--- config.mk ---
export PLATFORM = ihp-sg13g2
export DESIGN_NAME = mem_arbiter_flat
export DESIGN_NICKNAME = d
export VERILOG_FILES = /design/src/rtl/mem_arbiter_if.sv /design/src/rtl/mem_arbiter.sv /design/src/flat_wrapper.sv
export SDC_FILE = /design/constraint.sdc
export NUM_CORES = 1
export LEC_CHECK = 0
export BUFFER_PORTS_ARGS = -buffer_cell sg13g2_buf_2
export CORE_MARGIN = 22
export CORE_UTILIZATION = 40
export DETAILED_ROUTE_END_ITERATION = 10
export GPL_TIMING_DRIVEN = 1
export PLACE_DENSITY = 0.68
export SLEW_MARGIN = 30
export SYNTH_ARGS = -nofsm -noshare
export SYNTH_HDL_FRONTEND = slang
export SYNTH_SLANG_ARGS = --single-unit
--- constraint.sdc ---
create_clock -name clock -period 1.45 [get_ports clock]
set_input_delay 0.3625 -clock clock [delete_from_list [all_inputs] [get_ports clock]]
set_output_delay 0.3625 -clock clock [all_outputs]
set_load 0.02 [all_outputs]
--- src/rtl/mem_arbiter_if.sv ---
// Bus bundle between the pipeline (fetch + memory stage), the shared memory port and the arbiter.
// The slave modport is the arbiter's view; the master modport is the surrounding environment.
interface mem_arbiter_if #(parameter int DATA_W = 32);
    logic              if_req;
    logic [DATA_W-1:0] if_addr;
    logic [DATA_W-1:0] if_rdata;
    logic              if_ready;

    logic              dm_req;
    logic              dm_we;
    logic              dm_word;
    logic [DATA_W-1:0] dm_addr;
    logic [DATA_W-1:0] dm_wdata;
    logic [DATA_W-1:0] dm_rdata;
    logic              dm_ready;

    logic              flush;

    logic              mem_req;
    logic              mem_we;
    logic              mem_word;
    logic [DATA_W-1:0] mem_addr;
    logic [DATA_W-1:0] mem_wdata;
    logic [DATA_W-1:0] mem_rdata;
    logic              mem_ack;

    logic              stall_if;
    logic              stall_mem;
    logic              err;

    modport slave (
        input  if_req, if_addr, dm_req, dm_we, dm_word, dm_addr, dm_wdata, flush,
               mem_rdata, mem_ack,
        output if_rdata, if_ready, dm_rdata, dm_ready,
               mem_req, mem_we, mem_word, mem_addr, mem_wdata,
               stall_if, stall_mem, err
    );

    modport master (
        output if_req, if_addr, dm_req, dm_we, dm_word, dm_addr, dm_wdata, flush,
               mem_rdata, mem_ack,
        input  if_rdata, if_ready, dm_rdata, dm_ready,
               mem_req, mem_we, mem_word, mem_addr, mem_wdata,
               stall_if, stall_mem, err
    );
endinterface

--- src/rtl/mem_arbiter.sv ---
// Arbitrates instruction fetch and data-memory accesses onto one shared memory port.
// Data accesses win ties; an issued memory transaction always runs to ack or timeout.
module mem_arbiter #(
    parameter int TIMEOUT = 64,
    parameter int DATA_W  = 32
) (
    input logic          clock,
    input logic          rst,
    mem_arbiter_if.slave bus
);

    localparam int CNT_W = $clog2(TIMEOUT) + 1;

    typedef enum logic [2:0] {
        IDLE    = 3'd0,
        BUSY_IF = 3'd1,
        BUSY_DM = 3'd2,
        RESP_IF = 3'd3,
        RESP_DM = 3'd4
    } state_t;

    state_t state;
    state_t state_next;

    logic              load_if;
    logic              load_dm;
    logic              busy;
    logic              timeout;
    logic              if_ready;
    logic              dm_ready;

    logic              mem_req;
    logic              mem_we;
    logic              mem_word;
    logic [DATA_W-1:0] mem_addr;
    logic [DATA_W-1:0] mem_wdata;
    logic [DATA_W-1:0] if_rdata;
    logic [DATA_W-1:0] dm_rdata;
    logic [CNT_W-1:0]  count;
    logic              drop;
    logic              err;

    assign busy    = (state == BUSY_IF) || (state == BUSY_DM);
    assign timeout = busy && !bus.mem_ack && (count == CNT_W'(TIMEOUT - 1));

    always_ff @(posedge clock) begin
        if (!rst) begin
            state <= IDLE;
        end else begin
            state <= state_next;
        end
    end

    always_comb begin
        state_next = state;
        load_if    = 1'b0;
        load_dm    = 1'b0;
        if_ready   = 1'b0;
        dm_ready   = 1'b0;
        case (state)
            IDLE: begin
                if (bus.dm_req) begin
                    state_next = BUSY_DM;
                    load_dm    = 1'b1;
                end else if (bus.if_req) begin
                    state_next = BUSY_IF;
                    load_if    = 1'b1;
                end
            end
            BUSY_IF: begin
                if (bus.mem_ack || timeout) begin
                    state_next = RESP_IF;
                end
            end
            BUSY_DM: begin
                if (bus.mem_ack || timeout) begin
                    state_next = RESP_DM;
                end
            end
            RESP_IF: begin
                // A flush arriving in the response cycle itself must also suppress the pulse.
                if_ready   = !drop && !bus.flush;
                state_next = IDLE;
            end
            RESP_DM: begin
                dm_ready   = 1'b1;
                state_next = IDLE;
            end
            default: begin
                state_next = IDLE;
            end
        endcase
    end

    always_ff @(posedge clock) begin
        if (!rst) begin
            mem_req   <= 1'b0;
            mem_we    <= 1'b0;
            mem_word  <= 1'b0;
            mem_addr  <= '0;
            mem_wdata <= '0;
            if_rdata  <= '0;
            dm_rdata  <= '0;
            count     <= '0;
            drop      <= 1'b0;
            err       <= 1'b0;
        end else begin
            if (load_dm) begin
                mem_req   <= 1'b1;
                mem_we    <= bus.dm_we;
                mem_word  <= bus.dm_word;
                mem_addr  <= bus.dm_addr;
                mem_wdata <= bus.dm_wdata;
                count     <= '0;
            end else if (load_if) begin
                mem_req   <= 1'b1;
                mem_we    <= 1'b0;
                mem_word  <= 1'b1;
                mem_addr  <= bus.if_addr;
                mem_wdata <= '0;
                count     <= '0;
            end else if (busy) begin
                if (bus.mem_ack) begin
                    mem_req <= 1'b0;
                    count   <= '0;
                    if (state == BUSY_IF) begin
                        if_rdata <= bus.mem_rdata;
                    end else begin
                        dm_rdata <= bus.mem_rdata;
                    end
                end else if (timeout) begin
                    mem_req <= 1'b0;
                    count   <= '0;
                    err     <= 1'b1;
                    if (state == BUSY_IF) begin
                        if_rdata <= '0;
                    end else begin
                        dm_rdata <= '0;
                    end
                end else begin
                    count <= count + CNT_W'(1);
                end
            end

            // The flushed fetch still finishes on memory; only its result is hidden.
            if (state_next == IDLE && state != IDLE) begin
                drop <= 1'b0;
            end else if (bus.flush && (state == BUSY_IF || state == RESP_IF)) begin
                drop <= 1'b1;
            end
        end
    end

    assign bus.mem_req   = mem_req;
    assign bus.mem_we    = mem_we;
    assign bus.mem_word  = mem_word;
    assign bus.mem_addr  = mem_addr;
    assign bus.mem_wdata = mem_wdata;
    assign bus.if_rdata  = if_rdata;
    assign bus.dm_rdata  = dm_rdata;
    assign bus.if_ready  = if_ready;
    assign bus.dm_ready  = dm_ready;
    assign bus.err       = err;
    assign bus.stall_if  = bus.if_req && !if_ready;
    assign bus.stall_mem = bus.dm_req && !dm_ready;

    a_ready_exclusive: assert property (@(posedge clock) disable iff (!rst)
        !(if_ready && dm_ready));
    a_req_only_busy: assert property (@(posedge clock) disable iff (!rst)
        mem_req |-> busy);

endmodule
--- src/flat_wrapper.sv ---
// flat-port wrapper written by rule: the top's interface ports become plain ports
module mem_arbiter_flat 
#(
    parameter int TIMEOUT = 64,
    parameter int DATA_W  = 32
)
  (clock, rst, bus_if_req, bus_if_addr, bus_dm_req, bus_dm_we, bus_dm_word, bus_dm_addr, bus_dm_wdata, bus_flush, bus_mem_rdata, bus_mem_ack, bus_if_rdata, bus_if_ready, bus_dm_rdata, bus_dm_ready, bus_mem_req, bus_mem_we, bus_mem_word, bus_mem_addr, bus_mem_wdata, bus_stall_if, bus_stall_mem, bus_err);
  mem_arbiter_if #(.DATA_W(DATA_W)) bus_i ();
  input logic clock;
  input logic rst;
  input wire logic [$bits(bus_i.if_req)-1:0] bus_if_req;
  input wire logic [$bits(bus_i.if_addr)-1:0] bus_if_addr;
  input wire logic [$bits(bus_i.dm_req)-1:0] bus_dm_req;
  input wire logic [$bits(bus_i.dm_we)-1:0] bus_dm_we;
  input wire logic [$bits(bus_i.dm_word)-1:0] bus_dm_word;
  input wire logic [$bits(bus_i.dm_addr)-1:0] bus_dm_addr;
  input wire logic [$bits(bus_i.dm_wdata)-1:0] bus_dm_wdata;
  input wire logic [$bits(bus_i.flush)-1:0] bus_flush;
  input wire logic [$bits(bus_i.mem_rdata)-1:0] bus_mem_rdata;
  input wire logic [$bits(bus_i.mem_ack)-1:0] bus_mem_ack;
  output wire logic [$bits(bus_i.if_rdata)-1:0] bus_if_rdata;
  output wire logic [$bits(bus_i.if_ready)-1:0] bus_if_ready;
  output wire logic [$bits(bus_i.dm_rdata)-1:0] bus_dm_rdata;
  output wire logic [$bits(bus_i.dm_ready)-1:0] bus_dm_ready;
  output wire logic [$bits(bus_i.mem_req)-1:0] bus_mem_req;
  output wire logic [$bits(bus_i.mem_we)-1:0] bus_mem_we;
  output wire logic [$bits(bus_i.mem_word)-1:0] bus_mem_word;
  output wire logic [$bits(bus_i.mem_addr)-1:0] bus_mem_addr;
  output wire logic [$bits(bus_i.mem_wdata)-1:0] bus_mem_wdata;
  output wire logic [$bits(bus_i.stall_if)-1:0] bus_stall_if;
  output wire logic [$bits(bus_i.stall_mem)-1:0] bus_stall_mem;
  output wire logic [$bits(bus_i.err)-1:0] bus_err;
  assign bus_i.if_req = bus_if_req;
  assign bus_i.if_addr = bus_if_addr;
  assign bus_i.dm_req = bus_dm_req;
  assign bus_i.dm_we = bus_dm_we;
  assign bus_i.dm_word = bus_dm_word;
  assign bus_i.dm_addr = bus_dm_addr;
  assign bus_i.dm_wdata = bus_dm_wdata;
  assign bus_i.flush = bus_flush;
  assign bus_i.mem_rdata = bus_mem_rdata;
  assign bus_i.mem_ack = bus_mem_ack;
  assign bus_if_rdata = bus_i.if_rdata;
  assign bus_if_ready = bus_i.if_ready;
  assign bus_dm_rdata = bus_i.dm_rdata;
  assign bus_dm_ready = bus_i.dm_ready;
  assign bus_mem_req = bus_i.mem_req;
  assign bus_mem_we = bus_i.mem_we;
  assign bus_mem_word = bus_i.mem_word;
  assign bus_mem_addr = bus_i.mem_addr;
  assign bus_mem_wdata = bus_i.mem_wdata;
  assign bus_stall_if = bus_i.stall_if;
  assign bus_stall_mem = bus_i.stall_mem;
  assign bus_err = bus_i.err;
  mem_arbiter #(.TIMEOUT(TIMEOUT), .DATA_W(DATA_W)) u_core (.clock(clock), .rst(rst), .bus(bus_i));
endmodule
==> run summary, run 1 <==
Initial DRC Count: 293
Run status: complete, but fails checks
Min-Delay Startpoint: bus_dm_wdata[2]
Most used cell, CP: buf_2
Setup violators final: 0
Via Count: 5422
Core area: 27800 um^2
HPWL after detailed placement: 22200 um
Storage element area: 7010 um^2
Routed WL per cell: 25.2 um
Post-place setup slack: 107 ps
First-pass GRT wire length: 40300 um
Initial core utilization: 0.404
Initial antenna violation count: 0
Placer Congestion: 0.591
Seq cells post-synth: 143
Min-Delay Path Depth: 3
DR vias/cell: 4.98
CP max stage delay: 200 ps
H-tree depth: 5
Slew Viols, Final: 0
All-layer global routing usage: 0.0811
Fillers: 1478
Layout Nets: 1211
Pin count of the biggest net entering global routing: 17
Warnings, synthesis: 1
Skew-Pair Late Insertion Delay: 370 ps
Leakage Power: 824 nW
Tap Count: 0
Num rows: 44
GRT overflow: 0
Slowest stage cell, crit path: dfrbpq_2
Failing checks: max-fanout violations
Multi-input gate area: 3100 um^2
Worst-path clk slew: 20 ps
Avg Cell Area, Syn: 19.2 um^2
Worst reg2reg path endpoint: u_core.bus.if_rdata[11]
PwrDens: 704 nW/um^2
Die Span Y: 212 um
Setup slack after layout: 87.6 ps
DR pass1 iterations: 5
CTS tree: done
Total Negative Setup Slacks: 0 ps
Clk buf depth: 3
Type of origin of the critical path: register
Reg2Reg Launch Point: u_core.state[0]
Distinct cells, synth: 26
Final Util: 0.593
Vias in the first global route: 5720
Hold-fix buffers, CTS: 0
Max-fanout violation count: 1
Min Tclk post-route: 1360 ps
Max_slew headroom: 0.851
Die width: 212 um
Required time of the worst setup path: 1090 ps
Max Cap Violations: 0
Layout cell share with drive strength beyond 1: 0.326
Total CTS buffers: 49
Hold Vio Cnt, Final: 0
Maximum operating frequency: 734 MHz
I/O Buffers: 271
Mapped Cells: 586
Wirelength, routed: 27400 um
Area growth syn-to-layout: 46.7%
Drt drc: 0
Final Skew: 8.09 ps
Share of the yosys chip area belonging to registers: 0.624
Worst vdd ir: 9.81 mV
FF-to-FF setup slack: 110 ps
Synthesized cell area: 11200 um^2
R2R cell count: 9
Die ar.: 44700 um^2
Crit path max fanout: 4
Worst min path class: input port to register
Fin crit share: 0.940
RSZ-0062 raised after global routing: false
Root cell of the clock tree: buf_8
ANT nets after route: 0
Terminating pin of the worst hold path: u_core.bus.mem_wdata[2]
I/O pin cnt: 272
Crit. End Element: output pin
Diode count: 0
Clk sinks: 143
Crit Path Category: register to output pin
CP arrival: 1000 ps
CP cell instances: buf_2 -> and2_1 -> and2_2 -> nor2b_1 -> buf_2
Slew @ Worst Pin: 374 ps
-- what timing repair did --
action                                  CTS  global route
gates resized for setup                   3             3
pin swaps                                 0             0
endpoints found under the setup margin    3             4
setup buffers                             0             3
-- logic make-up after synthesis --
family / after synthesis / synth area share
buffers and inverters: 144 / 0.100
flip-flops: 143 / 0.624
AO/OA/AOI/OAI: 141 / 0.130
AND/OR/NAND/NOR: 118 / 0.0833
multiplexers: 33 / 0.0534
XOR/XNOR: 6 / 0.00776
other: 1 / 0.000647
-- state kept, by name, summed over array words and instances, names as in the netlist --
signal                count
u_core.bus.dm_rdata      32
u_core.bus.err            1
u_core.bus.if_rdata      32
u_core.bus.mem_addr      32
u_core.bus.mem_req        1
u_core.bus.mem_wdata     32
u_core.bus.mem_we         1
u_core.bus.mem_word       1
u_core.count              7
u_core.drop               1
u_core.state              3
-- through the flow --
step | cell area [um^2] | power (mW) | instances | hold WS [ps]
final | 16500 | 11.6 | 1088 | 174
after detailed placement | 14800 | 6.92 | 1021 | 272
after global placement | 14800 | 6.91 | 1021 | 269
after global routing | 16500 | 12.0 | 1088 | 143
after CTS | 16400 | 11.7 | 1085 | 147
after floorplan | 12300 | 6.43 | 728 | 252
-- synthesized netlist by cell type, drive strengths merged --
cell / number / share of area
dfrbpq: 143 / 0.62
nor2b: 3 / 0.0024
mux2: 33 / 0.053
a221oi: 2 / 0.0026
o21ai: 34 / 0.027
xnor2: 3 / 0.0039
nand2b: 4 / 0.0032
buf: 41 / 0.050
tiehi: 1 / 0.00065
nor3: 9 / 0.0086
nor4: 3 / 0.0029
nand3: 3 / 0.0024
xor2: 3 / 0.0039
inv: 103 / 0.050
nor2: 83 / 0.054
a22oi: 97 / 0.094
nand2: 9 / 0.0061
or2: 2 / 0.0016
and2: 2 / 0.0016
a21oi: 8 / 0.0065
-- worst max-delay path: cells and delay by family, from the launching register on --
kind	cells	cell delay, ps
DFF	1	200
and+or+nand+nor	3	250
buffers and inverters	2	190
-- how the worst max path moves through the flow --
stage | from | end | slack [ps] | cells after the start
global route | u_core.state[0] | bus_stall_if | 0.2 | 5
global placement | bus_if_req | u_core.bus.mem_addr[23] | 140 | 7
detailed placement | bus_if_req | u_core.bus.mem_addr[25] | 110 | 7
floorplan | u_core.state[2] | bus_stall_mem | 330 | 4
CTS | u_core.state[0] | bus_stall_if | 20 | 5
finish | u_core.state[0] | bus_stall_if | 90 | 5
-- report_power, final --
group	internal [mW]	total (mW)	switching, mW
clock network	3.30	4.71	1.41
registers	5.68	5.77	0.0903
logic	0.489	1.11	0.622
-- layer usage --
metal   routed length [um]  global-route usage  vias to the layer above
Metal1                   -                   -                     2914
Metal2               15200               0.209                     2407
Metal5                   0                   0                        -
Metal4                 763             0.00179                        2
Metal3               11500               0.124                       99
-- cell usage in the layout (no fill, tap or decap), types with 4 or more instances in the layout --
| cell | count |
|---|---|
| a21oi_1 | 8 |
| a22oi_1 | 97 |
| buf_1 | 41 |
| buf_16 | 16 |
| buf_2 | 280 |
| buf_4 | 4 |
| buf_8 | 45 |
| dfrbpq_1 | 140 |
| inv_1 | 118 |
| mux2_1 | 33 |
| nand2_1 | 8 |
| nand2b_1 | 4 |
| nor2_1 | 81 |
| nor3_1 | 6 |
| o21ai_1 | 34 |
| tiehi | 143 |
-- final cells by class --
cell class                 count  area share
tie                          143      0.0630
clock inverter                15     0.00496
clock buffer                  49      0.0913
multi-input combinational    298       0.188
sequential                   143       0.426
timing repair buffer         337       0.193
inverter                     103      0.0340
Power figures use the tool's default switching activity.
==> run 2, diff against run 1 <==
ABC_CLOCK_PERIOD_IN_PS = 1450   (was not set)
CELL_PAD_IN_SITES_DETAIL_PLACEMENT = 2   (was not set)
CELL_PAD_IN_SITES_GLOBAL_PLACEMENT = 2   (was not set)
CORE_UTILIZATION = 32   (was 40)
PLACE_DENSITY = not set   (was 0.68)
PLACE_DENSITY_LB_ADDON = 0.1   (was not set)
==> run 2 against run 1 <==
Compared with the run above:
- the run still ends with max-fanout violations unresolved
- power up 0.47%
- hold slack better by 1.3 ps
- final area down 1.1%
- cell count down 0.74%
- largest cell class unchanged
- largest power group unchanged
==> run summary, run 2 (same netlist as run 1, synthesis figures left out) <==
CP cell instances: inv_1 -> nor3_1 -> nor2_1 -> buf_2
Routed WL per cell: 29.0 um
Slew @ Worst Pin: 337 ps
CP arrival: 1010 ps
First-pass GRT wire length: 46200 um
DR pass1 iterations: 4
Diode count: 0
R2R cell count: 7
Pin count of the biggest net entering global routing: 17
FF-to-FF setup slack: 190 ps
Required time of the worst setup path: 1090 ps
Layout Nets: 1203
I/O Buffers: 271
Initial core utilization: 0.324
GRT overflow: 0
Tap Count: 0
Min Tclk post-route: 1370 ps
Type of origin of the critical path: register
Core area: 34700 um^2
Layout cell share with drive strength beyond 1: 0.326
Metal4 WL: 201 um
Die ar.: 53500 um^2
Metal2 wire length: 16100 um
Hold Vio Cnt, Final: 0
Leakage Power: 1230 nW
Maximum operating frequency: 731 MHz
Num rows: 49
Drt drc: 0
HPWL after detailed placement: 25500 um
Slew Viols, Final: 0
Worst vdd ir: 14.2 mV
Root cell of the clock tree: buf_8
Failing checks: max-fanout violations
Wirelength, routed: 31300 um
Initial antenna violation count: 0
Placer Congestion: 0.596
Max Cap Violations: 0
Skew-Pair Late Insertion Delay: 370 ps
I/O pin cnt: 272
DR vias/cell: 4.85
Via Count: 5242
Vias in the first global route: 6138
Setup violators final: 0
Metal3 WL: 15100 um
Worst-path clk slew: 30 ps
Min-Delay Path Depth: 3
Storage element area: 7010 um^2
Non-Filler Instances: 1080
Fillers: 2254
Slowest stage cell, crit path: dfrbpq_2
Area growth syn-to-layout: 45.2%
Final Skew: 5.75 ps
All-layer global routing usage: 0.0775
ANT nets after route: 0
Clk sinks: 143
Dpl cells: 1014
Crit. End Element: output pin
Multi-input gate area: 3100 um^2
Total Negative Setup Slacks: 0 ps
Max_slew headroom: 0.866
Clk buf depth: 3
Die Span Y: 231 um
Crit Path Category: register to output pin
Run status: complete, but fails checks
Fin crit share: 0.943
Commonest cells after routing, fill and taps aside: buf_2, tiehi, dfrbpq_1
CTS tree: done
Max-fanout violation count: 1
Most common cell after layout, fill and taps aside: buf_2
CP max stage delay: 240 ps
Crit path max fanout: 8
Die width: 231 um
RSZ-0062 raised after global routing: false
Initial DRC Count: 206
Worst min path class: input port to register
Total CTS buffers: 49
H-tree depth: 5
PwrDens: 715 nW/um^2
==> run 2: per-stage QoR <==
step                       util  hold slack, ps  total power [mW]  setup WS, ps  instance area, um^2
after floorplan               -             252              6.43           331                12300
after global placement    0.423             267              6.91           117                14700
after detailed placement  0.423             268              6.93          89.5                14700
after CTS                 0.469             148              11.7          3.16                16200
after global routing      0.470             145              12.1          6.73                16300
final                     0.470             175              11.6          82.2                16300
==> run 2: power by group <==
group / internal, mW / switching [mW] / total (mW)
Sequential: 5.68 / 0.0931 / 5.77
Clock: 3.30 / 1.47 / 4.77
Combinational: 0.465 / 0.641 / 1.11
==> run 2: worst paths after layout <==
| kind | start | to |
|---|---|---|
| min reg2reg | u_core.count[6] | u_core.count[6] |
| max reg2reg | u_core.count[3] | u_core.bus.dm_rdata[13] |
| max | u_core.state[2] | bus_stall_mem |
| min | bus_dm_wdata[2] | u_core.bus.mem_wdata[2] |
==> run 2: layout make-up <==
type                       instances  area share
sequential                       143       0.430
multi-input combinational        298       0.190
timing repair buffer             329       0.184
clock buffer                      49      0.0923
tie                              143      0.0637
inverter                         103      0.0344
clock inverter                    15     0.00501
==> run 2: metal layers <==
layer / up-vias / share of wire / global-route usage
Metal4: 2 / 0.0064 / 0.000815
Metal1: 2907 / - / -
Metal2: 2311 / 0.51 / 0.180
Metal5: - / 0.000064 / 0
Metal3: 22 / 0.48 / 0.134
==> run 2: worst max-delay path: cells and delay by family (launching register included) <==
| family | cells | cell delay [ps] |
|---|---|---|
| DFF | 1 | 240 |
| buffers and inverters | 2 | 190 |
| and+or+nand+nor | 2 | 200 |
==> run 2: repair_timing <==
action                     in CTS  in global routing
pin swaps                       0                  2
hold endpoints to repair        0                  0
gates resized for setup         1                  5
gates cloned                    0                  0
setup buffers                   0                  2
setup endpoints to repair       3                 30
hold buffers                    0                  0
==> run 3, diff against run 2 <==
ABC_CLOCK_PERIOD_IN_PS = 1750   (was 1450)
CORE_UTILIZATION = 34   (was 32)
SETUP_SLACK_MARGIN = 0.1   (was not set)
clock period = 1.75 ns   (was 1.45 ns; I/O delays follow)
==> run 3 against run 2 <==
Compared with the run above:
- the run still ends with max-fanout violations unresolved
- die area shrank 4.8%
- sequential share of layout area grew 0.11 points
- combinational power is 18% lower
- critical endpoint is now bus_stall_if
==> run summary, run 3 (same netlist as run 1, synthesis figures left out) <==
Run status: complete, but fails checks
Failing checks: max-fanout violations
Initial core utilization: 0.348
Placer Congestion: 0.618
I/O pin cnt: 272
Total Negative Setup Slacks: 0 ps
HPWL after detailed placement: 27500 um
Min Tclk post-route: 1520 ps
Area growth syn-to-layout: 44.7%
All-layer global routing usage: 0.0883
Initial DRC Count: 220
H-tree depth: 5
Clock Power Share: 0.409
Pint: 7.81 mW
Setup violators final: 0
Initial antenna violation count: 0
Slew Viols, Final: 0
Worst min path class: input port to register
Total CTS buffers: 49
Drt drc: 0
I/O Buffers: 271
Worst vdd ir: 9.30 mV
Placed Area: 14600 um^2
Hold Vio Cnt, Final: 0
Switching pwr: 1.85 mW
Type of origin of the critical path: register
Maximum operating frequency: 659 MHz
Slew @ Worst Pin: 367 ps
Clk sinks: 143
Die Span Y: 226 um
Commonest cells after routing, fill and taps aside: buf_2, dfrbpq_1, tiehi
Worst-path clk slew: 30 ps
Diode count: 0
Num rows: 47
Design Area, Final: 16200 um^2
GRT overflow: 0
Layout cell share with drive strength beyond 1: 0.313
Fillers: 2087
Root cell of the clock tree: buf_8
Pin count of the biggest net entering global routing: 17
First-pass GRT wire length: 50000 um
Post-CTS Setup Inserts: 0
Combinational power share: 0.095
Crit. End Element: output pin
Reg power frac: 0.496
Leakage Power: 1070 nW
Vias in the first global route: 6364
Skew-Pair Late Insertion Delay: 370 ps
CP arrival: 1080 ps
Max Cap Violations: 0
Most common cell after layout, fill and taps aside: buf_2
DR vias/cell: 5.10
Sw Share: 0.191
Wirelength, routed: 33900 um
Max_slew headroom: 0.854
DR pass1 iterations: 5
Fin crit share: 0.867
Max-fanout violation count: 1
Tap Count: 0
Die width: 226 um
Final Skew: 4.62 ps
RSZ-0062 raised after global routing: true
ANT nets after route: 0
PwrDens: 594 nW/um^2
Core area: 32200 um^2
Crit path max fanout: 8
Crit Path Category: register to output pin
CTS tree: done
Hold-fix buffers, CTS: 0
Die ar.: 50900 um^2
Layout Nets: 1204
Via Count: 5514
Required time of the worst setup path: 1310 ps
Clk buf depth: 3
Routed WL per cell: 31.3 um
## run 3: cell types whose count changed in the layout (fill, tap and decap cells not counted), sizes merged
| cell | before | now |
|---|---|---|
| buf | 378 | 379 |
## run 3: cell type report
class	instances	area, um^2	area share
Clock inverter	15	81.6	0.00503
Inverter	103	561	0.0345
Multi-Input combinational cell	298	3090	0.190
Clock buffer	49	1500	0.0926
Timing Repair Buffer	330	2960	0.182
Tie cell	143	1040	0.0639
Sequential cell	143	7010	0.431
## run 3: critical path: stages (launching register included)
cell and delay [ps]:
dfrbpq_1 280, and2_1 150, and2_1 130, nor2b_1 50, buf_2 100
## run 3: timing repair
action / 4_1_cts / 5_1_grt
hold endpoints to repair: 0 / 0
gates resized for setup: 0 / 4
setup endpoints to repair: 0 / 6
## run 3: final timing paths
| path | start | to | depth (start not counted) | slack (ps) |
|---|---|---|---|---|
| max | u_core.state[1] | bus_stall_if | 4 | 230 |
| min | bus_dm_wdata[6] | u_core.bus.mem_wdata[6] | 3 | 250 |
| max reg2reg | u_core.state[0] | u_core.bus.dm_rdata[23] | 9 | 240 |
| min reg2reg | u_core.count[6] | u_core.count[6] | 2 | 280 |
## run 3: through the flow
step	std cells	power, mW	setup slack [ps]	hold WS (ps)	util
floorplan	728	5.33	540	252	-
global placement	1016	5.69	220	262	0.454
detailed placement	1017	5.73	132	266	0.454
CTS	1081	9.71	107	219	0.503
global route	1081	9.99	98.5	218	0.504
finish	1081	9.65	234	246	0.504
## run 3: metal layers
metal / wire length, um / part of all wire / GRT usage / vias up
Metal5: 12 / 0.00035 / 0 / -
Metal4: 209 / 0.0062 / 0.000777 / 2
Metal3: 14700 / 0.44 / 0.138 / 26
Metal2: 18900 / 0.56 / 0.224 / 2579
Metal1: - / - / - / 2907
## run 3: power groups by stage
stage | Combinational (mW) | Sequential [mW] | Clock (mW)
2_1_floorplan | 0.415 | 4.91 | 0
4_1_cts | 0.914 | 4.79 | 4.01
6_report | 0.913 | 4.79 | 3.95
3_5_place_dp | 0.907 | 4.83 | 0
5_1_grt | 1.00 | 4.81 | 4.18
3_3_place_gp | 0.875 | 4.82 | 0
